File: config.mk
export PLATFORM = ihp-sg13g2
export DESIGN_NAME = mem_req_mux_flat
export DESIGN_NICKNAME = d
export VERILOG_FILES = /design/src/rtl/mem_req_mux_if.sv /design/src/rtl/mem_req_mux.sv /design/src/flat_wrapper.sv
export SDC_FILE = /design/constraint.sdc
export NUM_CORES = 1
export LEC_CHECK = 0
export BUFFER_PORTS_ARGS = -buffer_cell sg13g2_buf_2
export CORE_MARGIN = 20
export CORE_UTILIZATION = 49
export DETAILED_ROUTE_END_ITERATION = 8
export GPL_TIMING_DRIVEN = 0
export PLACE_DENSITY = 0.78
export RECOVER_POWER = 50
export SYNTH_ARGS = -nofsm -noshare
export SYNTH_HDL_FRONTEND = slang
export SYNTH_SLANG_ARGS = --single-unit
File: constraint.sdc
create_clock -name clk -period 1.1 [get_ports clk]
set_clock_uncertainty 0.05 [all_clocks]
set_input_delay 0 -clock clk [delete_from_list [all_inputs] [get_ports clk]]
set_output_delay 0 -clock clk [all_outputs]
set_load 0.005 [all_outputs]
File: src/rtl/mem_req_mux_if.sv
// Memory request mux bus bundle: two dual-rail sources, one dual-rail sink and the 4-phase acks.
// The master modport is the side that drives the requests; the slave modport is the mux itself.
interface mem_req_mux_if;
    logic [15:0] instr_data;
    logic [15:0] cache_data;
    logic        ack_out_instr;
    logic        ack_out_cache;
    logic [15:0] mem_data;
    logic [1:0]  PH0;
    logic        ack_in;
    logic        err;

    modport master (
        output instr_data, cache_data, ack_in,
        input  ack_out_instr, ack_out_cache, mem_data, PH0, err
    );

    modport slave (
        input  instr_data, cache_data, ack_in,
        output ack_out_instr, ack_out_cache, mem_data, PH0, err
    );
endinterface

File: src/rtl/mem_req_mux.sv
// Two-source dual-rail request mux with alternating-priority arbitration and a 4-phase
// handshake on both sides (IDLE -> DRIVE -> RELEASE); all outputs come straight from registers.
module mem_req_mux (
    input  logic          clk,
    input  logic          rst_n,
    mem_req_mux_if.slave  bus
);
    typedef enum logic [1:0] {IDLE, DRIVE, RELEASE} state_t;

    state_t      state_reg;
    logic [15:0] mem_data_reg;
    logic [1:0]  ph0_reg;
    logic        ack_instr_reg;
    logic        ack_cache_reg;
    logic        err_reg;
    logic        grant_cache_reg;
    logic        last_cache_reg;

    logic [7:0]  instr_pair_ok;
    logic [7:0]  instr_pair_bad;
    logic [7:0]  cache_pair_ok;
    logic [7:0]  cache_pair_bad;
    logic        instr_complete;
    logic        cache_complete;
    logic        instr_illegal;
    logic        cache_illegal;
    logic        instr_null;
    logic        cache_null;
    logic        pick_cache;

    genvar gi;
    generate
        for (gi = 0; gi < 8; gi++) begin : g_pair
            assign instr_pair_ok[gi]  = bus.instr_data[2*gi+1] ^ bus.instr_data[2*gi];
            assign instr_pair_bad[gi] = bus.instr_data[2*gi+1] & bus.instr_data[2*gi];
            assign cache_pair_ok[gi]  = bus.cache_data[2*gi+1] ^ bus.cache_data[2*gi];
            assign cache_pair_bad[gi] = bus.cache_data[2*gi+1] & bus.cache_data[2*gi];
        end
    endgenerate

    assign instr_complete = &instr_pair_ok;
    assign cache_complete = &cache_pair_ok;
    assign instr_illegal  = |instr_pair_bad;
    assign cache_illegal  = |cache_pair_bad;
    assign instr_null     = (bus.instr_data == 16'h0000);
    assign cache_null     = (bus.cache_data == 16'h0000);

    // On a tie the source that did not win last time takes the grant.
    assign pick_cache = cache_complete && (!instr_complete || !last_cache_reg);

    always_ff @(posedge clk) begin
        if (!rst_n) begin
            state_reg       <= IDLE;
            mem_data_reg    <= 16'h0000;
            ph0_reg         <= 2'b00;
            ack_instr_reg   <= 1'b0;
            ack_cache_reg   <= 1'b0;
            err_reg         <= 1'b0;
            grant_cache_reg <= 1'b0;
            last_cache_reg  <= 1'b1;
        end else begin
            case (state_reg)
                IDLE: begin
                    if (instr_illegal || cache_illegal) begin
                        err_reg <= 1'b1;
                    end
                    if (instr_complete || cache_complete) begin
                        grant_cache_reg <= pick_cache;
                        last_cache_reg  <= pick_cache;
                        mem_data_reg    <= pick_cache ? bus.cache_data : bus.instr_data;
                        ph0_reg         <= pick_cache ? 2'b01 : 2'b10;
                        state_reg       <= DRIVE;
                    end
                end
                DRIVE: begin
                    if (bus.ack_in) begin
                        mem_data_reg <= 16'h0000;
                        ph0_reg      <= 2'b00;
                        if (grant_cache_reg) begin
                            ack_cache_reg <= 1'b1;
                        end else begin
                            ack_instr_reg <= 1'b1;
                        end
                        state_reg <= RELEASE;
                    end
                end
                RELEASE: begin
                    // Return to IDLE only once memory and the granted source have both gone NULL.
                    if (!bus.ack_in && (grant_cache_reg ? cache_null : instr_null)) begin
                        ack_instr_reg <= 1'b0;
                        ack_cache_reg <= 1'b0;
                        state_reg     <= IDLE;
                    end
                end
                default: state_reg <= IDLE;
            endcase
        end
    end

    assign bus.mem_data      = mem_data_reg;
    assign bus.PH0           = ph0_reg;
    assign bus.ack_out_instr = ack_instr_reg;
    assign bus.ack_out_cache = ack_cache_reg;
    assign bus.err           = err_reg;
endmodule

File: src/flat_wrapper.sv
// flat-port wrapper written by rule: the top's interface ports become plain ports
module mem_req_mux_flat 
  (clk, rst_n, bus_instr_data, bus_cache_data, bus_ack_in, bus_ack_out_instr, bus_ack_out_cache, bus_mem_data, bus_PH0, bus_err);
  mem_req_mux_if bus_i ();
  input  logic clk;
  input  logic rst_n;
  input wire logic [$bits(bus_i.instr_data)-1:0] bus_instr_data;
  input wire logic [$bits(bus_i.cache_data)-1:0] bus_cache_data;
  input wire logic [$bits(bus_i.ack_in)-1:0] bus_ack_in;
  output wire logic [$bits(bus_i.ack_out_instr)-1:0] bus_ack_out_instr;
  output wire logic [$bits(bus_i.ack_out_cache)-1:0] bus_ack_out_cache;
  output wire logic [$bits(bus_i.mem_data)-1:0] bus_mem_data;
  output wire logic [$bits(bus_i.PH0)-1:0] bus_PH0;
  output wire logic [$bits(bus_i.err)-1:0] bus_err;
  assign bus_i.instr_data = bus_instr_data;
  assign bus_i.cache_data = bus_cache_data;
  assign bus_i.ack_in = bus_ack_in;
  assign bus_ack_out_instr = bus_i.ack_out_instr;
  assign bus_ack_out_cache = bus_i.ack_out_cache;
  assign bus_mem_data = bus_i.mem_data;
  assign bus_PH0 = bus_i.PH0;
  assign bus_err = bus_i.err;
  mem_req_mux u_core (.clk(clk), .rst_n(rst_n), .bus(bus_i));
endmodule
==> flow_summary.ini, run 1 <==
[sta]
setup_viol = 18
worst_slew_pin_slew_ns = 0.184
slew_viol_final = 0
worst_slack_ns = -0.115
slew_headroom = 0.927
hold_viol_final = 0
period_share = 1.10
post-route-min-period_ns = 1.22
finalHoldWorstSlack_ns = 0.00703
setup_tns_ns = -1.22
drv_fanout = 0
rsz0062_at_grt = yes
max_freq_mhz = 823

[floorplan]
start_util = 0.512
num_rows = 21
dieWidth_um = 122
tap_cells = 0
die-area_um2 = 15000
die_h_um = 122
coreArea_um2 = 6520
io_pins = 56

[outcome]
violations = negative setup slack
status = complete, but fails checks

[global_route]
grt_pass1_vias = 2458
antenna_found_initial = 0
grt_pass1_wl_mm = 16.1
global_route.overflow_total = 0
grt_usage = 0.0948
grt_max_degree = 9

[final_layout]
final_nets = 435
areaGrowthSynthToFinish_pct = 54.0
seq_area_um2 = 1230
largest_register_ffs = 16
utilization = 0.788
fin_area_um2 = 5140
multi_input_area_um2 = 1790
layout_common_cells = buf_1 (71), buf_2 (43), a21oi_1 (29)
layout-drive-gt1-share = 0.227
mostFrequentLayoutCell = buf_1
n_fill_cell = 259
diodes = 0

[setup_path]
end_kind = flop
worstReg2RegEnd = u_core.bus.mem_data[3]$_SDFFE_PN0P_
required_ns = 1.13
crit_path_start_kind = input port
cp.arrival_ns = 1.25
worst-r2r-setup-slack_ns = -0.02
r2r-start = u_core.last_cache_reg$_SDFFE_PN1P_
reg2reg_depth = 6
critical_path.max_fanout = 3
path_class = input port to flop

[clock_tree]
cts_tree = built
root_buffer = buf_4
path_clk_slew_ns = 0.05
htree_levels = 2
cts_buffers = 5
clk_latency_ns = 0.20
numClockSinks = 25
clk_path_buf_depth = 2

[power]
report.power.total_mw = 2.10
ir_drop_v = 0.00452
powerDensity_nw_per_um2 = 409
p_leak_nw = 137

[logic_synthesis]
yosysWarnings = 1
synth.distinct_cells = 28
ys_ff_latch = 25
syn-cell-area_um2 = 3330
seq_area_frac_synth = 0.367
avgSynthCellArea_um2 = 13.8
postSynthCellCount = 242

[detailed_routing]
drt-initial-drc-count = 201
ant_nets = 0
viasPerCell = 6.36
num_vias = 2552
wl_per_cell_um = 27.7
first_pass_iters = 5
wirelength_mm = 11.1
drc_errors = 0

[worst_hold_path]
hold_end = u_core.bus.mem_data[2]$_SDFFE_PN0P_
whs_path_depth = 3
hold_start = bus_instr_data[2]
hold_class = input port to flop

[flow_run]
maxCapViolCount = 0

[placed_design]
place_congestion = 0.590
placedInstanceArea_um2 = 4120
dp.final_hpwl_mm = 7.14
io_buffers = 55
[timing repair]
item	in CTS	in global routing
setup buffers	54	3
hold endpoints to repair	7	2
pin swaps	24	15
gates resized for setup	47	14
setup endpoints to repair	17	18
hold buffers	5	2
[final cells by class]
| class | count | share of cell area |
|---|---|---|
| Buffer | 17 | 0.0403 |
| Clock buffer | 5 | 0.0141 |
| Clock inverter | 3 | 0.00318 |
| Inverter | 24 | 0.0258 |
| Multi-Input combinational cell | 174 | 0.348 |
| Sequential cell | 25 | 0.239 |
| Tie cell | 25 | 0.0353 |
| Timing Repair Buffer | 128 | 0.295 |
[worst max path at each step]
stage	end	slack (ns)	cells after the start	from
after detailed placement	u_core.bus.mem_data[12]$_SDFFE_PN0P_	-0.64	11	bus_instr_data[6]
final	u_core.bus.err$_SDFFE_PN0P_	-0.12	15	bus_cache_data[10]
after CTS	u_core.bus.mem_data[11]$_SDFFE_PN0P_	0.004	12	bus_cache_data[0]
after global routing	u_core.bus.mem_data[12]$_SDFFE_PN0P_	-0.15	11	bus_cache_data[4]
after floorplan	u_core.bus.mem_data[10]$_SDFFE_PN0P_	0.02	8	bus_instr_data[13]
after global placement	u_core.bus.mem_data[9]$_SDFFE_PN0P_	-0.22	8	bus_instr_data[13]
[cell families (layout without fill, tap and decap cells)]
kind of cell           after synthesis  after routing  share of synthesized area
AND/OR/NAND/NOR                    102            102                      0.290
AO/OA/AOI/OAI                       71             71                      0.230
buffers and inverters               42            177                      0.106
flip-flops                          25             25                      0.367
other                                1             25                    0.00218
multiplexers                         1              1                    0.00544
[synth_stat cells (all sizes together)]
master,number,area (µm²)
o21ai,3,27.2
nand4,21,229
nor3,17,154
mux2,1,18.1
nand2,6,43.5
nor4,4,43.5
and4,2,29.0
a22oi,24,260
inv,24,131
and3,1,12.7
a21oi,40,423
or2,4,36.3
tiehi,1,7.26
dfrbpq,25,1220
a221oi,3,43.5
or4,4,58.1
or3,1,12.7
and2,2,18.1
a21o,1,12.7
nor2,19,138
buf,18,221
nand3,19,172
nand2b,2,18.1
[metal layers]
layer / GRT usage / routed length [µm] / vias up
Metal5: 0 / 82 / -
Metal2: 0.247 / 5310 / 1125
Metal3: 0.142 / 4520 / 202
Metal1: - / - / 1213
Metal4: 0.00466 / 1190 / 12
[metrics by stage]
| stage | std cells | setup WS [ns] |
|---|---|---|
| after floorplan | 266 | 0.0173 |
| after global placement | 321 | -0.215 |
| after detailed placement | 337 | -0.643 |
| after CTS | 399 | 0.00421 |
| after global routing | 401 | -0.150 |
| final | 401 | -0.115 |
[critical path: stages]
cell and delay [ns]:
buf_8 0.06, a22oi_1 0.15, buf_2 0.14, buf_2 0.07, buf_1 0.06, buf_1 0.06, buf_1 0.06, buf_1 0.07
buf_1 0.07, buf_2 0.07, buf_2 0.07, buf_2 0.06, nand4_1 0.10, o21ai_1 0.12, a21oi_1 0.08
[power by group]
group / switching, mW / internal [mW] / total, mW
clock: 0.212 / 0.177 / 0.389
combinational: 0.208 / 0.223 / 0.432
sequential: 0.0155 / 1.26 / 1.28
Power figures use the tool's default switching activity.
==> inputs of run 2 (changes only) <==
--- a/config.mk
+++ b/config.mk
@@ -7,10 +7,10 @@
 export LEC_CHECK = 0
 export BUFFER_PORTS_ARGS = -buffer_cell sg13g2_buf_2
 export CORE_MARGIN = 20
-export CORE_UTILIZATION = 49
+export CORE_UTILIZATION = 54
 export DETAILED_ROUTE_END_ITERATION = 8
 export GPL_TIMING_DRIVEN = 0
-export PLACE_DENSITY = 0.78
+export PLACE_DENSITY = 0.82
 export RECOVER_POWER = 50
 export SYNTH_ARGS = -nofsm -noshare
 export SYNTH_HDL_FRONTEND = slang
==> constraint.sdc (replaced) <==
create_clock -name clk -period 1.3 [get_ports clk]
set_clock_uncertainty 0.05 [all_clocks]
set_input_delay 0 -clock clk [delete_from_list [all_inputs] [get_ports clk]]
set_output_delay 0 -clock clk [all_outputs]
set_load 0.005 [all_outputs]
==> flow_summary.ini, run 2 (synthesis gave the netlist of run 1 again) <==
[global_route]
grt_pass1_wl_mm = 13.3
antenna_found_initial = 0
grt_usage = 0.0849
grt_util_metal4 = 0.000685
top_usage_layer = Metal2
metal3_usage = 0.138
grt_pass1_vias = 2162
global_route.overflow_total = 0
grt_max_degree = 9
metal2_usage = 0.210

[floorplan]
die-area_um2 = 14100
dieWidth_um = 119
die_h_um = 119
tap_cells = 0
io_pins = 56
num_rows = 20
coreArea_um2 = 5910
start_util = 0.564

[detailed_routing]
viasPerCell = 6.25
wirelength_mm = 8.80
first_pass_iters = 4
drt-initial-drc-count = 118
wl_per_cell_um = 24.8
num_vias = 2220
ant_nets = 0
drc_errors = 0

[final_layout]
areaGrowthSynthToFinish_pct = 29.8
layout-drive-gt1-share = 0.197
n_fill_cell = 320
mostFrequentLayoutCell = buf_1
layout_common_cells = buf_1 (46), buf_2 (43), a21oi_1 (29)
diodes = 0
fin_area_um2 = 4330
final_nets = 389
largest_register_ffs = 16

[power]
seq_power_share = 0.651
ir_drop_v = 0.00380
p_leak_nw = 119
internal_power_mw = 1.33
clkPwrFrac = 0.196
p_sw_mw = 0.336
swShare = 0.202
p_comb_frac = 0.153
powerDensity_nw_per_um2 = 384

[setup_path]
path_class = input port to flop
crit_path_start_kind = input port
end_kind = flop
path_cells = buf_2 > a22oi_1 > nand4_1 > or3_1 > buf_4 > buf_2 > a221oi_1 > buf_4 > buf_16 > buf_4 > a21oi_2
slowest_delay_ns = 0.21
cp.arrival_ns = 1.32
slowest_stage = or3_1
required_ns = 1.34
critical_path.max_fanout = 8
crit_top_cell = buf_4

[clock_tree]
clk_path_buf_depth = 2
root_buffer = buf_4
clk_latency_ns = 0.20
numClockSinks = 25
cts_tree = built
cts_buffers = 5
path_clk_slew_ns = 0.05
htree_levels = 2

[sta]
setup_viol = 0
setup_tns_ns = 0
worst_slew_pin_slew_ns = 0.195
drv_fanout = 0
period_share = 0.990
slew_headroom = 0.922
slew_viol_final = 0
max_freq_mhz = 777
hold_viol_final = 0
post-route-min-period_ns = 1.29

[placed_design]
dp.final_hpwl_mm = 7.11
placedInstanceArea_um2 = 4120
place_congestion = 0.592
io_buffers = 55

[outcome]
status = complete, no violations

[worst_hold_path]
hold_class = input port to flop

[flow_run]
maxCapViolCount = 0
## run 2: cell count changes in the layout (fill, tap and decap cells not counted), moves of 2 or more
| cell | delta |
|---|---|
| buf_8 | -13 |
| nor2_2 | -2 |
| buf_4 | +3 |
| buf_1 | -25 |
| buf_16 | -6 |
| nor2_1 | +2 |
| dlygate4sd3_1 | -5 |
## run 2: metal layers
metal   routed length (µm)  part of all wire
Metal5                   0                 0
Metal4                 658             0.075
Metal2                4070              0.46
Metal3                4080              0.46
## run 2: worst paths after layout
check                                              from                               endpoint  slack, ns  cells after the start
setup / recovery                      bus_instr_data[3]    u_core.bus.mem_data[7]$_SDFFE_PN0P_       0.01                     11
hold reg to reg   u_core.bus.ack_out_cache$_SDFFE_PN0P_  u_core.bus.ack_out_cache$_SDFFE_PN0P_       0.23                      2
hold / removal                        bus_instr_data[8]    u_core.bus.mem_data[8]$_SDFFE_PN0P_      0.008                      3
setup reg to reg       u_core.state_reg[0]$_SDFFE_PN0P_    u_core.bus.mem_data[6]$_SDFFE_PN0P_       0.07                      7
## run 2: layout make-up
class,instances,area [µm²],share of cell area
multi-input combinational,174,1780,0.411
clock buffer,5,72.6,0.0168
sequential,25,1220,0.283
timing repair buffer,81,700,0.162
inverter,24,131,0.0302
tie,25,181,0.0419
buffer,18,221,0.0512
clock inverter,3,16.3,0.00377
## run 2: stage by stage
| step | total power, mW | cells | util | hold WS (ns) | worst slack [ns] |
|---|---|---|---|---|---|
| global placement | 1.32 | 321 | 0.678 | 0.181 | -0.0452 |
| CTS | 1.66 | 350 | 0.722 | 0.000764 | 0.00517 |
| detailed placement | 1.33 | 337 | 0.697 | 0.187 | -0.444 |
| global route | 1.72 | 355 | 0.732 | 0.00420 | -0.0335 |
| finish | 1.66 | 355 | 0.732 | 0.00807 | 0.0130 |
| floorplan | 1.22 | 266 | - | 0.0755 | 0.200 |
## run 2: critical path, delay by kind of cell
kind / cells / cell delay [ns]
buffers and inverters: 6 / 0.62
AND/OR/NAND/NOR: 2 / 0.40
AO/OA/AOI/OAI: 3 / 0.30
## run 2: what timing repair did
item	4_1_cts	5_1_grt
setup buffers	4	4
endpoints found under the setup margin	9	16
pin swaps	3	8
resized for setup	5	10
hold buffers	1	1
endpoints found under the hold margin	5	1
## run 2: power by group through the flow
stage          logic, mW  clock network, mW  registers, mW
2_1_floorplan      0.125                  0           1.10
3_3_place_gp       0.226                  0           1.10
3_5_place_dp       0.238                  0           1.10
4_1_cts            0.244              0.333           1.08
5_1_grt            0.277              0.363           1.08
6_report           0.254              0.326           1.08
==> inputs of run 3 (changes only) <==
--- a/config.mk
+++ b/config.mk
@@ -10,6 +10,7 @@
 export CORE_UTILIZATION = 54
 export DETAILED_ROUTE_END_ITERATION = 8
 export GPL_TIMING_DRIVEN = 0
+export MAX_ROUTING_LAYER = Metal4
 export PLACE_DENSITY = 0.82
 export RECOVER_POWER = 50
 export SYNTH_ARGS = -nofsm -noshare
==> flow_summary.ini, run 3 (synthesis gave the netlist of run 1 again) <==
[final_layout]
final_nets = 389
mostFrequentLayoutCell = buf_1
layout-drive-gt1-share = 0.197
layout_common_cells = buf_1 (46), buf_2 (44), a21oi_1 (29)
largest_register_ffs = 16
areaGrowthSynthToFinish_pct = 29.6
diodes = 0

[power]
p_leak_nw = 120
seq_power_share = 0.651
clkPwrFrac = 0.197
p_sw_mw = 0.338
internal_power_mw = 1.33
p_comb_frac = 0.153
swShare = 0.203
powerDensity_nw_per_um2 = 385
report.power.total_mw = 1.66
ir_drop_v = 0.00386

[global_route]
antenna_found_initial = 0
global_route.overflow_total = 0
grt_pass1_wl_mm = 13.3
grt_pass1_vias = 2167
grt_max_degree = 9
grt_usage = 0.119

[clock_tree]
root_buffer = buf_4
clk_latency_ns = 0.20
path_clk_slew_ns = 0.05
numClockSinks = 25
htree_levels = 2
cts_tree = built
cts_buffers = 5
clk_path_buf_depth = 2

[worst_hold_path]
hold_class = input port to flop
whs_path_depth = 3
hold_end = u_core.bus.mem_data[8]$_SDFFE_PN0P_
hold_start = bus_instr_data[8]

[floorplan]
start_util = 0.564
die-area_um2 = 14100
die_h_um = 119
num_rows = 20
dieWidth_um = 119
coreArea_um2 = 5910
tap_cells = 0
io_pins = 56

[sta]
max_freq_mhz = 778
setup_tns_ns = 0
post-route-min-period_ns = 1.29
worst_slew_pin_slew_ns = 0.196
period_share = 0.989
drv_fanout = 0
slew_viol_final = 0
slew_headroom = 0.922
hold_viol_final = 0
setup_viol = 0

[setup_path]
slowest_delay_ns = 0.20
r2r-start = u_core.state_reg[0]$_SDFFE_PN0P_
crit_path_start_kind = input port
critical_path.max_fanout = 8
required_ns = 1.33
end_kind = flop
slowest_stage = or3_1
reg2reg_depth = 7
path_class = input port to flop
worstReg2RegEnd = u_core.bus.mem_data[6]$_SDFFE_PN0P_
worst-r2r-setup-slack_ns = 0.06
cp.arrival_ns = 1.32
path_cells = buf_2 > a22oi_1 > nand4_1 > or3_1 > buf_4 > buf_2 > a221oi_1 > buf_4 > buf_16 > buf_4 > a21oi_2
crit_top_cell = buf_4

[detailed_routing]
viasPerCell = 6.34
drt-initial-drc-count = 114
wl_per_cell_um = 24.8
first_pass_iters = 4
ant_nets = 0
drc_errors = 0
wirelength_mm = 8.81
num_vias = 2252

[placed_design]
dp.final_hpwl_mm = 7.11
place_congestion = 0.745
io_buffers = 55

[outcome]
status = complete, no violations

[flow_run]
maxCapViolCount = 0
## run 3: changes by cell type in the layout (fill, tap and decap cells not counted)
cell	previous run	this run
buf_2	43	44
buf_4	10	9
## run 3: how the worst max path moves through the flow
stage	startpoint	to	slack [ns]
finish	bus_instr_data[3]	u_core.bus.mem_data[7]$_SDFFE_PN0P_	0.01
global route	bus_instr_data[3]	u_core.bus.mem_data[7]$_SDFFE_PN0P_	-0.02
CTS	u_core.last_cache_reg$_SDFFE_PN1P_	u_core.bus.mem_data[6]$_SDFFE_PN0P_	0.005
detailed placement	bus_instr_data[3]	u_core.bus.mem_data[7]$_SDFFE_PN0P_	-0.44
global placement	bus_instr_data[3]	u_core.bus.mem_data[6]$_SDFFE_PN0P_	-0.05
floorplan	bus_instr_data[3]	u_core.bus.mem_data[10]$_SDFFE_PN0P_	0.20
## run 3: power by group through the flow
stage,clock network [mW],logic [mW],registers [mW]
after floorplan,0,0.125,1.10
after global placement,0,0.226,1.10
after detailed placement,0,0.238,1.10
after CTS,0.333,0.244,1.08
after global routing,0.365,0.277,1.08
final,0.327,0.254,1.08
## run 3: per-stage QoR
| step | instances | hold WS, ns | area (µm²) | util | setup slack [ns] |
|---|---|---|---|---|---|
| final | 355 | 0.00879 | 4320 | 0.731 | 0.0140 |
| after global routing | 355 | 0.00237 | 4320 | 0.731 | -0.0190 |
| after CTS | 350 | 0.000764 | 4270 | 0.722 | 0.00517 |
| after detailed placement | 337 | 0.187 | 4120 | 0.697 | -0.444 |
| after global placement | 321 | 0.181 | 4010 | 0.678 | -0.0452 |
| after floorplan | 266 | 0.0755 | 3510 | - | 0.200 |
## run 3: metal layers
| metal | up-vias | track usage | routed length [µm] |
|---|---|---|---|
| Metal5 | - | - | 0 |
| Metal1 | 1116 | - | - |
| Metal4 | 0 | 0.000685 | 672 |
| Metal2 | 1020 | 0.212 | 4030 |
| Metal3 | 116 | 0.138 | 4110 |
## run 3: worst max-delay path: cells and delay by family
kind            cells  cell delay (ns)
buf+inv             6             0.61
simple gates        2             0.39
compound gates      3             0.31
## run 3: repair_timing
item / 4_1_cts / 5_1_grt
pin swaps: 3 / 8
hold buffers: 1 / 1
setup buffers: 4 / 4
endpoints found under the hold margin: 5 / 1
gates resized for setup: 5 / 9
setup endpoints to repair: 9 / 16
## run 3: layout make-up
cell class,count,area (µm²)
plain buffers,18,221
multi-input cells,174,1780
flip-flops and latches,25,1220
clock inverters,3,16.3
tie cells,25,181
clock buffers,5,72.6
fillers,318,1590
inverters,24,131
repair buffers,81,695
